===== src/rtl/cpu16_boot_loader_if.sv =====
`default_nettype none
`timescale 1ns/1ps
// ---------------------------------------------------------------------------
// cpu16_boot_loader_if : host byte link plus program-memory write port
// Revision 1.0
// ---------------------------------------------------------------------------
interface cpu16_boot_loader_if;
  logic        in_valid;
  logic [7:0]  in_data;
  logic        in_ready;
  logic [15:0] pm_address;
  logic [15:0] pm_data_out;
  logic        pm_write;

  // master = host/memory side, slave = loader
  modport master (
    output in_valid, in_data,
    input  in_ready, pm_address, pm_data_out, pm_write
  );
  modport slave (
    input  in_valid, in_data,
    output in_ready, pm_address, pm_data_out, pm_write
  );
endinterface
`default_nettype wire


===== src/rtl/cpu16_boot_loader.sv =====
`default_nettype none
`timescale 1ns/1ps
// ---------------------------------------------------------------------------
// cpu16_boot_loader : framed byte-stream loader into program memory
// Revision 1.0
// ---------------------------------------------------------------------------
module cpu16_boot_loader #(
  parameter logic [15:0] BASE_ADDR = 16'h0000,
  parameter int          PM_DEPTH  = 1024,
  parameter logic [7:0]  SYNC_BYTE = 8'hA5
) (
  input  wire logic          clock,
  input  wire logic          reset,
  cpu16_boot_loader_if.slave bus,
  input  wire logic          load_req,
  output logic               cpu_reset,
  output logic               busy,
  output logic               done,
  output logic               error
);

  typedef enum logic [2:0] {
    S_IDLE    = 3'd0,
    S_CNT_HI  = 3'd1,
    S_CNT_LO  = 3'd2,
    S_DATA_HI = 3'd3,
    S_DATA_LO = 3'd4,
    S_CHECK   = 3'd5,
    S_RUN     = 3'd6,
    S_ERROR   = 3'd7
  } state_t;

  localparam logic [16:0] DEPTH_LIMIT = 17'(PM_DEPTH);

  state_t      state_q, state_d;
  logic [15:0] cnt_q, cnt_d;
  logic [7:0]  hi_q, hi_d;
  logic [7:0]  sum_q, sum_d;
  logic [15:0] idx_q, idx_d;
  logic        pm_write_q, pm_write_d;
  logic [15:0] pm_address_q, pm_address_d;
  logic [15:0] pm_data_out_q, pm_data_out_d;
  logic        cpu_reset_q, cpu_reset_d;
  logic        done_q, done_d;
  logic        error_q, error_d;

  logic        in_ready;
  logic        accept;
  logic [7:0]  sum_next;
  logic [15:0] idx_next;
  logic [15:0] n_words;

  assign in_ready = (state_q != S_RUN);
  assign accept   = bus.in_valid & in_ready;
  assign sum_next = sum_q + bus.in_data;
  assign idx_next = idx_q + 16'd1;
  assign n_words  = {cnt_q[15:8], bus.in_data};

  always_comb begin
    state_d       = state_q;
    cnt_d         = cnt_q;
    hi_d          = hi_q;
    sum_d         = sum_q;
    idx_d         = idx_q;
    pm_write_d    = 1'b0;
    pm_address_d  = pm_address_q;
    pm_data_out_d = pm_data_out_q;
    cpu_reset_d   = cpu_reset_q;
    done_d        = done_q;
    error_d       = error_q;

    case (state_q)
      S_IDLE, S_ERROR: begin
        if (accept && bus.in_data == SYNC_BYTE) begin
          state_d = S_CNT_HI;
          sum_d   = 8'h00;
          idx_d   = 16'h0000;
          error_d = 1'b0;
        end
      end
      S_CNT_HI: begin
        if (accept) begin
          cnt_d   = {bus.in_data, 8'h00};
          sum_d   = sum_next;
          state_d = S_CNT_LO;
        end
      end
      S_CNT_LO: begin
        if (accept) begin
          cnt_d = n_words;
          sum_d = sum_next;
          if ({1'b0, n_words} > DEPTH_LIMIT) begin
            state_d = S_ERROR;
            error_d = 1'b1;
          end else if (n_words == 16'h0000) begin
            state_d = S_CHECK;
          end else begin
            state_d = S_DATA_HI;
          end
        end
      end
      S_DATA_HI: begin
        if (accept) begin
          hi_d    = bus.in_data;
          sum_d   = sum_next;
          state_d = S_DATA_LO;
        end
      end
      S_DATA_LO: begin
        // Write is registered so the strobe appears the cycle after the low byte
        if (accept) begin
          sum_d         = sum_next;
          pm_write_d    = 1'b1;
          pm_data_out_d = {hi_q, bus.in_data};
          pm_address_d  = BASE_ADDR + idx_q;
          idx_d         = idx_next;
          state_d       = (idx_next == cnt_q) ? S_CHECK : S_DATA_HI;
        end
      end
      S_CHECK: begin
        if (accept) begin
          if (sum_next == 8'h00) begin
            state_d     = S_RUN;
            cpu_reset_d = 1'b0;
            done_d      = 1'b1;
          end else begin
            state_d = S_ERROR;
            error_d = 1'b1;
          end
        end
      end
      S_RUN: begin
        if (load_req) begin
          state_d     = S_IDLE;
          cpu_reset_d = 1'b1;
          done_d      = 1'b0;
          error_d     = 1'b0;
        end
      end
      default: state_d = S_IDLE;
    endcase
  end

  always_ff @(posedge clock or posedge reset) begin
    if (reset) begin
      state_q       <= S_IDLE;
      cnt_q         <= 16'h0000;
      hi_q          <= 8'h00;
      sum_q         <= 8'h00;
      idx_q         <= 16'h0000;
      pm_write_q    <= 1'b0;
      pm_address_q  <= BASE_ADDR;
      pm_data_out_q <= 16'h0000;
      cpu_reset_q   <= 1'b1;
      done_q        <= 1'b0;
      error_q       <= 1'b0;
    end else begin
      state_q       <= state_d;
      cnt_q         <= cnt_d;
      hi_q          <= hi_d;
      sum_q         <= sum_d;
      idx_q         <= idx_d;
      pm_write_q    <= pm_write_d;
      pm_address_q  <= pm_address_d;
      pm_data_out_q <= pm_data_out_d;
      cpu_reset_q   <= cpu_reset_d;
      done_q        <= done_d;
      error_q       <= error_d;
    end
  end

  assign bus.in_ready    = in_ready;
  assign bus.pm_write    = pm_write_q;
  assign bus.pm_address  = pm_address_q;
  assign bus.pm_data_out = pm_data_out_q;
  assign cpu_reset       = cpu_reset_q;
  assign done            = done_q;
  assign error           = error_q;
  assign busy            = (state_q == S_CNT_HI)  || (state_q == S_CNT_LO) ||
                           (state_q == S_DATA_HI) || (state_q == S_DATA_LO) ||
                           (state_q == S_CHECK);

endmodule
`default_nettype wire

===== src/flat_wrapper.sv =====
// flat-port wrapper written by rule: the top's interface ports become plain ports
module cpu16_boot_loader_flat 
#(
  parameter logic [15:0] BASE_ADDR = 16'h0000,
  parameter int          PM_DEPTH  = 1024,
  parameter logic [7:0]  SYNC_BYTE = 8'hA5
)
  (clock, reset, load_req, cpu_reset, busy, done, error, bus_in_valid, bus_in_data, bus_in_ready, bus_pm_address, bus_pm_data_out, bus_pm_write);
  cpu16_boot_loader_if bus_i ();
  input  wire logic clock;
  input  wire logic reset;
  input  wire logic load_req;
  output logic cpu_reset;
  output logic busy;
  output logic done;
  output logic error;
  input wire logic [$bits(bus_i.in_valid)-1:0] bus_in_valid;
  input wire logic [$bits(bus_i.in_data)-1:0] bus_in_data;
  output wire logic [$bits(bus_i.in_ready)-1:0] bus_in_ready;
  output wire logic [$bits(bus_i.pm_address)-1:0] bus_pm_address;
  output wire logic [$bits(bus_i.pm_data_out)-1:0] bus_pm_data_out;
  output wire logic [$bits(bus_i.pm_write)-1:0] bus_pm_write;
  assign bus_i.in_valid = bus_in_valid;
  assign bus_i.in_data = bus_in_data;
  assign bus_in_ready = bus_i.in_ready;
  assign bus_pm_address = bus_i.pm_address;
  assign bus_pm_data_out = bus_i.pm_data_out;
  assign bus_pm_write = bus_i.pm_write;
  cpu16_boot_loader #(.BASE_ADDR(BASE_ADDR), .PM_DEPTH(PM_DEPTH), .SYNC_BYTE(SYNC_BYTE)) u_core (.clock(clock), .reset(reset), .bus(bus_i), .load_req(load_req), .cpu_reset(cpu_reset), .busy(busy), .done(done), .error(error));
endmodule

===== config.mk =====
export PLATFORM = ihp-sg13g2
export DESIGN_NAME = cpu16_boot_loader_flat
export DESIGN_NICKNAME = d
export VERILOG_FILES = /design/src/rtl/cpu16_boot_loader_if.sv /design/src/rtl/cpu16_boot_loader.sv /design/src/flat_wrapper.sv
export SDC_FILE = /design/constraint.sdc
export NUM_CORES = 1
export LEC_CHECK = 0
export BUFFER_PORTS_ARGS = -buffer_cell sg13g2_buf_4
export CAP_MARGIN = 10
export CORE_ASPECT_RATIO = 0.7
export CORE_MARGIN = 24
export CORE_UTILIZATION = 44
export CTS_BUF_LIST = sg13g2_buf_2
export DETAILED_ROUTE_END_ITERATION = 6
export REMOVE_ABC_BUFFERS = 1
export SYNTH_ARGS = -nofsm -noshare
export SYNTH_HDL_FRONTEND = slang
export SYNTH_SLANG_ARGS = --single-unit

===== constraint.sdc =====
create_clock -name clock -period 2.7 [get_ports clock]
set_input_delay 0.27 -clock clock [delete_from_list [all_inputs] [get_ports clock]]
set_output_delay 0.27 -clock clock [all_outputs]
set_load 0.005 [all_outputs]

==> flow_metrics.env, run 1 <==
export IMPL_dp_hpwl_um=13750
export IMPL_max_cap_viol_count=0
export IMPL_drt_iter0_drc=253
export IMPL_fin_worst_skew_ns=0.01395
export IMPL_critical_path_class="reg -> reg"
export IMPL_critical_path_arrival_ns=2.08
export IMPL_timing_max_transition_violations_final=0
export IMPL_post_synth_xor_area_fraction_pct=3.661
export IMPL_wirelength_metal2_um=8730
export IMPL_timing_critical_path_cells="nor2_2, o21ai_1, a21oi_1, or2_1, mux2_1, o21ai_1, o21ai_1, nand4_1, a22oi_1"
export IMPL_cts_max_level=4
export IMPL_worst_hold_startpoint="bus_in_data[0]"
export IMPL_cp_max_fo=6
export IMPL_clock_sink_count=87
export IMPL_inserted_clock_buffers=17
export IMPL_p_comb_share_pct=32.5
export IMPL_clkLatencyLatePin_ns=0.35
export IMPL_critical_path_slowest_cell="sg13g2_dfrbpq_1"
export IMPL_crit_reg2reg_capture="u_core.done"
export IMPL_core_um2=20140
export IMPL_synth_mux_area_share_pct=8.377
export IMPL_synth_cell_area_um2=9119
export IMPL_io_pins=50
export IMPL_synth_top_area_share_pct=46.74
export IMPL_place_congestion=0.4813
export IMPL_cts_root_buf="sg13g2_buf_2"
export IMPL_antennaDiodeCount=0
export IMPL_main_area_contributors_after_synthesis="sg13g2_dfrbpq_1 (47%), sg13g2_mux2_1 (8.0%), sg13g2_o21ai_1 (6.6%)"
export IMPL_cts_path_max_buffers=2
export IMPL_min_to="u_core.cnt_q[8]"
export IMPL_buffer_ports_inserted=49
export IMPL_synth_compound_area_share_pct=13.22
export IMPL_area_growth_pct=7.839
export IMPL_drc=0
export IMPL_period_needed_ns=1.860
export IMPL_drive_above_1_share_pct=11.71
export IMPL_tritoncts_clock_tree="built"
export IMPL_unrepaired_setup_endpoints_after_global_routing="no"
export IMPL_synth_seq_area_share_pct=46.74
export IMPL_max_slew_worst_pin_slew_ns=0.3986
export IMPL_antenna_found_initial=0
export IMPL_dieHeight_um=168.5
export IMPL_die_w_um=220.1
export IMPL_cts_hold_repair_buffers=0
export IMPL_clkSlewWorstSetupHoldPaths_ns=0.09
export IMPL_power_switching_mw=1.251
export IMPL_critical_path_reg2reg_startpoint="u_core.sum_q[1]"
export IMPL_setup_ws_ns=0.8402
export IMPL_synthesis_yosys_warnings=1
export IMPL_total_power_mw=4.355
export IMPL_area_taken_by_multi_input_logic_gates_um2=4102
export IMPL_run_status="finished with violations"
export IMPL_area_sequential_um2=4262
export IMPL_fanout_violations=1
export IMPL_grt_pass1_vias=4224
export IMPL_power_switching_fraction_pct=28.74
export IMPL_max_clock_freq_mhz=537.7
export IMPL_wl_metal3_um=8406
export IMPL_maxSlewHeadroom_pct=84.10
export IMPL_worstSetupEndpointType="flop"
export IMPL_die_area_um2=37070
export IMPL_path_buf_inv=0
export IMPL_post_synth_top_area_cell="sg13g2_dfrbpq_1"
export IMPL_cp_common_cell="sg13g2_o21ai_1"
export IMPL_startpoint_type="flop"
export IMPL_post_cts_setup_buffers=0
export IMPL_average_detailed_routed_wire_length_per_instance_um=27.98
export IMPL_routed_wl_um=17690
export IMPL_violated_checks="max-fanout violations"
export IMPL_layout_filler_cells=1188
export IMPL_grt_total_usage_pct=6.546
export IMPL_grt_first_pass_wirelength_um=28280
export IMPL_drt_vias_per_instance=6.557
export IMPL_max_stage_delay_ns=0.28
export IMPL_setup_tns_final_ns=0
export IMPL_power_density_cell_area_nw_per_um2=442.8
export IMPL_routed_metal4_length_um=508
export IMPL_cts_repair_resized=0
export IMPL_syn_area_per_cell_um2=16.11
export IMPL_synth_simple_gate_area_share_pct=19.72
export IMPL_critical_path_top_delay_family="compound AO/OA/AOI/OAI gates"
export IMPL_netlist_instances=566
export IMPL_fraction_of_the_cycle_the_final_worst_path_needs_pct=68.88
export IMPL_rows=31
export IMPL_finalNetCount=637
export IMPL_hold_path_class="in -> reg"
export IMPL_leakage_power_nw=692.2
export IMPL_timing_critical_path_required_ns=2.92
export IMPL_drtAntennaViolNets=0
export IMPL_setup_viol=0
export IMPL_power_clock_fraction_pct=9.9
export IMPL_ys_types=36
export IMPL_whs_path_depth=2
export IMPL_main_combinational_cell_family_by_area_after_synthesis="simple AND/OR/NAND/NOR gates"
export IMPL_reg2reg_depth=9
export IMPL_rrSetupSlack_ns=0.84
export IMPL_grt_overflow_total=0
export IMPL_well_tap_count=0
export IMPL_seqPwrFrac_pct=57.6
export IMPL_post_place_ws_ns=0.7535
export IMPL_maximum_number_of_pins_on_one_net_before_global_route_repair=17
export IMPL_detailedRoute_firstPassIterationCount=5
export IMPL_synth_seq_cells=87
export IMPL_irDropWorstVdd_uv=6051
export IMPL_hold_viol_final=0
export IMPL_intPower_mw=3.102
export IMPL_vias=4144
export IMPL_initial_core_util_pct=45.29
synth_stat cells, drive strengths merged:
cell / n
nand4: 10
nand2b: 12
nand2: 48
inv: 42
a221oi: 3
nand3b: 1
or2: 6
and3: 7
xor2: 10
xnor2: 13
a21o: 9
nor3: 21
dfrbpq: 87
nor2: 32
or4: 4
o21ai: 66
and4: 5
nand3: 21
a22oi: 25
nor4: 13
mux2: 40
nor2b: 8
a21oi: 19
buf: 54
and2: 9
mux4: 1
power groups by stage:
stage               sequential [mW]  clock [mW]  combinational (mW)
global route                   2.54       0.498                1.57
global placement               2.54           0                1.38
detailed placement             2.54           0                1.42
CTS                            2.51       0.445                1.42
floorplan                      2.52           0               0.899
finish                         2.51       0.430                1.42
routing by layer:
layer	share of wire [%]	GRT usage [%]
Metal2	49	15.20
Metal3	48	11.27
Metal4	2.9	0.1071
Metal5	0.22	0
worst max-delay path by stage:
stage	startpoint	to	slack, ns	cells after the start
after floorplan	u_core.state_q[0]	u_core.idx_q[11]	-0.23	5
after global placement	bus_in_data[0]	u_core.cpu_reset	0.87	10
after detailed placement	bus_in_data[4]	u_core.done	0.75	10
after CTS	u_core.idx_q[2]	u_core.state_q[2]	0.84	9
after global routing	u_core.idx_q[2]	u_core.state_q[2]	0.63	9
final	u_core.sum_q[1]	u_core.done	0.84	9
stage by stage:
stage | hold WS [ns] | cells | util, % | instance area [um2]
floorplan | 0.2702 | 512 | - | 8593
global placement | 0.2755 | 606 | 47.83 | 9631
detailed placement | 0.2826 | 606 | 47.83 | 9631
CTS | 0.1080 | 632 | 48.84 | 9834
global route | 0.05928 | 632 | 48.84 | 9834
finish | 0.1253 | 632 | 48.84 | 9834
layout make-up:
cell class | count | share of cell area (%)
Multi-Input combinational cell | 383 | 41.72
Timing Repair Buffer | 94 | 10.55
Sequential cell | 87 | 43.34
Inverter | 42 | 2.325
Clock buffer | 17 | 1.568
Clock inverter | 9 | 0.4982
logic make-up after synthesis:
group / count (synthesis)
buffers and inverters: 96
XOR/XNOR: 23
AO/OA/AOI/OAI: 122
multiplexers: 41
AND/OR/NAND/NOR: 197
flip-flops: 87
flip-flops by register name (all words and copies together), names as in the netlist:
| register | cells |
|---|---|
| u_core.state_q | 3 |
| u_core.bus.pm_write | 1 |
| u_core.sum_q | 8 |
| u_core.hi_q | 8 |
| u_core.idx_q | 16 |
| u_core.done | 1 |
| u_core.error | 1 |
| u_core.cpu_reset | 1 |
| u_core.bus.pm_address | 16 |
| u_core.bus.pm_data_out | 16 |
| u_core.cnt_q | 16 |
worst register-to-register path, delay by kind of cell, from the launching register on:
kind | cells | stage delay (ns)
and+or+nand+nor | 3 | 0.49
AOI/OAI and AO/OA | 5 | 0.81
DFF | 1 | 0.28
muxes | 1 | 0.15
layout by cell type, fill, tap and decap left out, types with 2 or more instances in the layout:
master	instances
sg13g2_a21o_1	9
sg13g2_a21oi_1	18
sg13g2_a221oi_1	3
sg13g2_a22oi_1	25
sg13g2_and2_1	9
sg13g2_and3_1	5
sg13g2_and3_2	2
sg13g2_and4_1	5
sg13g2_buf_1	45
sg13g2_buf_2	17
sg13g2_buf_4	49
sg13g2_dfrbpq_1	87
sg13g2_inv_1	51
sg13g2_mux2_1	40
sg13g2_nand2_1	47
sg13g2_nand2b_1	12
sg13g2_nand3_1	21
sg13g2_nand4_1	10
sg13g2_nor2_1	31
sg13g2_nor2b_1	8
sg13g2_nor3_1	20
sg13g2_nor4_1	11
sg13g2_nor4_2	2
sg13g2_o21ai_1	66
sg13g2_or2_1	6
sg13g2_or4_1	4
sg13g2_xnor2_1	13
sg13g2_xor2_1	10
No activity file was read; power rests on OpenSTA's default activity.
==> run 2: changes to the inputs <==
Settings changed: PLACE_DENSITY set to 0.66.
Clock period 2.7 ns to 1.7 ns, I/O delays scaled along.
==> run 2 against run 1 <==
Compared with the run above: the flow still finishes with violations (max-fanout violations); die area is the same; non-clock buffer count grew 38; sequential power grew 59%; final area grew 3.5%; flip-flop and latch count is the same; register-to-register slack lost 0.78 ns; clock skew grew 0.0039 ns; critical path type unchanged; critical endpoint is now u_core.error; largest cell class unchanged.
==> flow_metrics.env, run 2 (synthesis results as in run 1) <==
export IMPL_run_status="finished with violations"
export IMPL_violated_checks="max-fanout violations"
export IMPL_final_common_cell="sg13g2_dfrbpq_1"
export IMPL_finalNetCount=675
export IMPL_critical_path_top_delay_family="compound AO/OA/AOI/OAI gates"
export IMPL_setup_viol=0
export IMPL_inserted_clock_buffers=17
export IMPL_cts_path_max_buffers=2
export IMPL_power_density_cell_area_nw_per_um2=693.4
export IMPL_cp_max_fo=5
export IMPL_timing_critical_path_cells="a22oi_1, o21ai_1, buf_2, a21o_1, buf_1, a21o_1, a221oi_1, o21ai_1, o21ai_1, buf_2, nand4_1, nand4_1"
export IMPL_max_clock_freq_mhz=611.4
export IMPL_antennaDiodeCount=0
export IMPL_cts_root_buf="sg13g2_buf_2"
export IMPL_io_pins=50
export IMPL_die_area_um2=37070
export IMPL_startpoint_type="flop"
export IMPL_fin_worst_skew_ns=0.01784
export IMPL_rows=31
export IMPL_critical_path_arrival_ns=1.86
export IMPL_clkLatencyLatePin_ns=0.35
export IMPL_finish_instance_area_um2=10180
export IMPL_average_detailed_routed_wire_length_per_instance_um=27.56
export IMPL_grt_first_pass_wirelength_um=29230
export IMPL_fanout_violations=1
export IMPL_timing_max_transition_violations_final=0
export IMPL_postPlaceCellArea_um2=9798
export IMPL_well_tap_count=0
export IMPL_power_switching_fraction_pct=29.13
export IMPL_detailedRoute_firstPassIterationCount=4
export IMPL_p_comb_share_pct=34.0
export IMPL_power_clock_fraction_pct=9.5
export IMPL_max_stage_delay_ns=0.23
export IMPL_clock_sink_count=87
export IMPL_hold_viol_final=0
export IMPL_timing_critical_path_required_ns=1.92
export IMPL_fraction_of_the_cycle_the_final_worst_path_needs_pct=96.22
export IMPL_max_cap_viol_count=0
export IMPL_unrepaired_setup_endpoints_after_global_routing="yes"
export IMPL_drtAntennaViolNets=0
export IMPL_clkSlewWorstSetupHoldPaths_ns=0.09
export IMPL_critical_path_class="reg -> reg"
export IMPL_grt_total_usage_pct=6.764
export IMPL_hold_path_class="in -> reg"
export IMPL_core_um2=20140
export IMPL_seqPwrFrac_pct=56.5
export IMPL_maxSlewHeadroom_pct=86.25
export IMPL_intPower_mw=5.004
export IMPL_period_needed_ns=1.636
export IMPL_cp_common_cell="sg13g2_o21ai_1"
export IMPL_grt_overflow_total=0
export IMPL_vias=4349
export IMPL_wl_metal3_um=8553
export IMPL_initial_core_util_pct=45.29
export IMPL_layout_filler_cells=1178
export IMPL_critical_path_slowest_cell="sg13g2_dfrbpq_2"
export IMPL_area_growth_pct=11.66
export IMPL_drive_above_1_share_pct=14.03
export IMPL_dp_hpwl_um=14130
export IMPL_place_congestion=0.5264
export IMPL_tritoncts_clock_tree="built"
export IMPL_cts_max_level=4
export IMPL_drt_iter0_drc=248
export IMPL_maximum_number_of_pins_on_one_net_before_global_route_repair=17
export IMPL_power_switching_mw=2.057
export IMPL_buffer_ports_inserted=49
export IMPL_grt_pass1_vias=4408
export IMPL_post_place_ws_ns=-0.01886
export IMPL_die_w_um=220.1
export IMPL_irDropWorstVdd_uv=8473
export IMPL_wirelength_metal2_um=9072
export IMPL_routed_metal4_length_um=826
export IMPL_max_slew_worst_pin_slew_ns=0.3448
export IMPL_worstSetupEndpointType="flop"
export IMPL_path_buf_inv=3
export IMPL_dieHeight_um=168.5
export IMPL_setup_ws_ns=0.06431
export IMPL_final_util_pct=50.57
export IMPL_fin_worst_hold_slack_ns=0.04681
export IMPL_drt_vias_per_instance=6.491
export IMPL_antenna_found_initial=0
export IMPL_leakage_power_nw=670.6
export IMPL_drc=0
export IMPL_routed_wl_um=18470
export IMPL_layout_common_cells="sg13g2_dfrbpq_1 (84), sg13g2_o21ai_1 (66), sg13g2_buf_1 (64)"
-- run 2: power groups by stage --
stage | Combinational (mW) | Sequential, mW | Clock (mW)
after detailed placement | 2.32 | 4.05 | 0
after CTS | 2.34 | 3.99 | 0.687
final | 2.40 | 3.99 | 0.674
after global placement | 2.25 | 4.03 | 0
after global routing | 2.65 | 4.04 | 0.775
after floorplan | 1.43 | 4.01 | 0
-- run 2: routing by layer --
metal | track usage [%] | part of all wire [%] | vias to the layer above
Metal1 | - | - | 2219
Metal4 | 0.2737 | 4.5 | 3
Metal2 | 15.77 | 49 | 1990
Metal5 | 0 | 0.070 | -
Metal3 | 11.47 | 46 | 137
-- run 2: worst register-to-register path, stage delays in order (launching register included) --
cell	delay [ns]
sg13g2_dfrbpq_2	0.23
sg13g2_a22oi_1	0.09
sg13g2_o21ai_1	0.06
sg13g2_buf_2	0.10
sg13g2_a21o_1	0.14
sg13g2_buf_1	0.08
sg13g2_a21o_1	0.10
sg13g2_a221oi_1	0.16
sg13g2_o21ai_1	0.10
sg13g2_o21ai_1	0.14
sg13g2_buf_2	0.12
sg13g2_nand4_1	0.12
sg13g2_nand4_1	0.07
-- run 2: path summary, 6_finish.rpt --
path | slack [ns] | cells after the start | startpoint | endpoint
max | 0.06 | 12 | u_core.sum_q[1] | u_core.error
min | 0.05 | 3 | bus_in_valid | u_core.sum_q[1]
max reg2reg | 0.06 | 12 | u_core.sum_q[1] | u_core.error
min reg2reg | 0.30 | 2 | u_core.bus.pm_address[6] | u_core.bus.pm_address[6]
max in group asynchronous | 0.77 | 6 | reset | u_core.bus.pm_data_out[5]
min in group asynchronous | 0.35 | 3 | reset | u_core.sum_q[6]
-- run 2: area by class of cell --
class	count	area, um2	area share, %
clock buffer	17	154.2	1.515
clock inverter	9	48.99	0.4811
inverter	42	228.6	2.245
multi-input combinational	383	4113	40.40
sequential	87	4267	41.91
timing repair buffer	132	1370	13.45
-- run 2: stage by stage --
stage	cells	power, mW	TNS [ns]
6_report	670	7.061	0
5_1_grt	670	7.465	-0.09153
4_1_cts	653	7.018	0
3_5_place_dp	626	6.369	-0.02810
3_3_place_gp	624	6.278	0
2_1_floorplan	512	5.437	-57.23
-- run 2: repair_timing --
item                                    in CTS  in global routing
endpoints found under the setup margin       1                  5
hold buffers                                 0                  3
setup buffers                                1                 14
hold endpoints to repair                     0                  3
pin swaps                                    1                 10
gates resized for setup                      0                  5
==> run 3: changes to the inputs <==
Settings changed: CORE_UTILIZATION 44 to 55, GPL_ROUTABILITY_DRIVEN set to 0, PLACE_DENSITY 0.66 to 0.8.
==> run 3 against run 2 <==
Compared with the run above: the run ends with max-fanout violations, negative setup slack unresolved; register-to-register slack lost 0.09 ns; global-route usage grew 0.91 points; fmax shrank 5.4%.
==> flow_metrics.env, run 3 (synthesis results as in run 1) <==
export IMPL_dp_hpwl_um=14020
export IMPL_max_cap_viol_count=0
export IMPL_buffer_ports_inserted=49
export IMPL_drt_vias_per_instance=6.648
export IMPL_drtAntennaViolNets=0
export IMPL_inserted_clock_buffers=17
export IMPL_grt_overflow_total=0
export IMPL_layout_filler_cells=772
export IMPL_hold_path_class="in -> reg"
export IMPL_finish_instance_area_um2=10270
export IMPL_worstSetupEndpointType="flop"
export IMPL_die_w_um=201.9
export IMPL_setup_viol=3
export IMPL_period_needed_ns=1.729
export IMPL_critical_path_class="reg -> reg"
export IMPL_drt_iter0_drc=384
export IMPL_total_power_mw=7.119
export IMPL_antennaDiodeCount=0
export IMPL_setup_ws_ns=-0.02886
export IMPL_area_growth_pct=12.61
export IMPL_core_um2=15680
export IMPL_timing_critical_path_required_ns=1.91
export IMPL_final_common_cell="sg13g2_buf_1"
export IMPL_fanout_violations=1
export IMPL_max_clock_freq_mhz=578.4
export IMPL_grt_pass1_vias=4286
export IMPL_drc=0
export IMPL_antenna_found_initial=0
export IMPL_cp_max_fo=6
export IMPL_die_area_um2=31440
export IMPL_maxSlewHeadroom_pct=88.46
export IMPL_drive_above_1_share_pct=13.60
export IMPL_postPlaceCellArea_um2=9801
export IMPL_fin_cells=684
export IMPL_cts_root_buf="sg13g2_buf_2"
export IMPL_maximum_number_of_pins_on_one_net_before_global_route_repair=17
export IMPL_routed_wl_um=18490
export IMPL_leakage_power_nw=395.5
export IMPL_dieHeight_um=155.7
export IMPL_max_slew_worst_pin_slew_ns=0.2893
export IMPL_fraction_of_the_cycle_the_final_worst_path_needs_pct=101.7
export IMPL_fin_worst_skew_ns=0.01343
export IMPL_layout_common_cells="sg13g2_buf_1 (84), sg13g2_dfrbpq_1 (81), sg13g2_o21ai_1 (66)"
export IMPL_cts_max_level=4
export IMPL_io_pins=50
export IMPL_critical_path_arrival_ns=1.94
export IMPL_dp_cells=628
export IMPL_critical_path_slowest_cell="sg13g2_dfrbpq_2"
export IMPL_rows=27
export IMPL_unrepaired_setup_endpoints_after_global_routing="yes"
export IMPL_violated_checks="max-fanout violations, negative setup slack"
export IMPL_average_detailed_routed_wire_length_per_instance_um=27.04
export IMPL_timing_max_transition_violations_final=0
export IMPL_run_status="finished with violations"
export IMPL_cp_common_cell="sg13g2_buf_1"
export IMPL_detailedRoute_firstPassIterationCount=5
export IMPL_irDropWorstVdd_uv=9594
export IMPL_max_stage_delay_ns=0.24
export IMPL_finalNetCount=689
export IMPL_startpoint_type="flop"
export IMPL_tritoncts_clock_tree="built"
export IMPL_cts_path_max_buffers=2
export IMPL_clkLatencyLatePin_ns=0.35
export IMPL_vias=4547
export IMPL_setup_tns_final_ns=-0.06302
export IMPL_clock_sink_count=87
export IMPL_timing_critical_path_cells="buf_1, buf_1, buf_1, buf_1, buf_1, buf_1, nand2_1, nor2b_1, a21oi_1, a221oi_1, o21ai_1, o21ai_1, nand4_1, a22oi_1"
export IMPL_grt_total_usage_pct=7.672
export IMPL_grt_first_pass_wirelength_um=28470
export IMPL_initial_core_util_pct=58.17
export IMPL_well_tap_count=0
export IMPL_clkSlewWorstSetupHoldPaths_ns=0.08
export IMPL_power_density_cell_area_nw_per_um2=693.2
export IMPL_hold_viol_final=0
==> run 3: cell types whose count changed in the layout (fill, tap and decap cells not counted), sizes merged <==
| cell | previous run | this run |
|---|---|---|
| buf | 146 | 162 |
| dlygate4sd3 | 3 | 1 |
==> run 3: routing by layer <==
| metal | up-vias | wire length (um) | track usage (%) |
|---|---|---|---|
| Metal1 | 2247 | - | - |
| Metal2 | 2078 | 9202 | 19.24 |
| Metal3 | 209 | 8256 | 12.20 |
| Metal4 | 13 | 964 | 0.1136 |
| Metal5 | - | 67 | 0 |
==> run 3: power breakdown <==
part           internal [mW]  switching (mW)
logic                   1.18            1.27
registers               3.64           0.365
clock network          0.211           0.450
==> run 3: area by class of cell <==
cell class	count	area, um2	area share (%)
Inverter	42	228.6	2.226
Clock inverter	9	48.99	0.4770
Sequential cell	87	4273	41.61
Timing Repair Buffer	146	1452	14.13
Clock buffer	17	154.2	1.502
Multi-Input combinational cell	383	4113	40.05
==> run 3: worst paths after layout <==
check / start / end / slack [ns] / cells past startpoint
max: u_core.sum_q[1] / u_core.cpu_reset / -0.03 / 14
min: bus_in_data[5] / u_core.hi_q[5] / 0.05 / 2
max reg2reg: u_core.sum_q[1] / u_core.cpu_reset / -0.03 / 14
min reg2reg: u_core.bus.pm_data_out[5] / u_core.bus.pm_data_out[5] / 0.30 / 2
max in group asynchronous: reset / u_core.bus.pm_address[10] / 1.02 / 4
min in group asynchronous: reset / u_core.bus.pm_data_out[12] / 0.10 / 2
==> run 3: worst max-delay path, delay by kind of cell (launching register included) <==
family / cells / cell delay, ns
AO/OA/AOI/OAI: 5 / 0.56
flip-flops: 1 / 0.24
AND/OR/NAND/NOR: 3 / 0.35
buffers and inverters: 6 / 0.43
==> run 3: repair_timing <==
| item | CTS | global route |
|---|---|---|
| endpoints found under the hold margin | 0 | 1 |
| pin swaps | 1 | 23 |
| setup buffers | 1 | 28 |
| setup endpoints to repair | 2 | 8 |
| hold buffers | 0 | 1 |
| gates resized for setup | 0 | 10 |
==> run 3: per-stage QoR <==
step	hold WS (ns)	setup slack (ns)	utilization [%]
CTS	0.01260	0.006458	63.87
detailed placement	0.2811	0.01058	62.52
global route	0.002949	-0.09827	65.51
global placement	0.2749	0.09903	62.52
finish	0.04860	-0.02886	65.51
floorplan	0.2702	-1.232	-
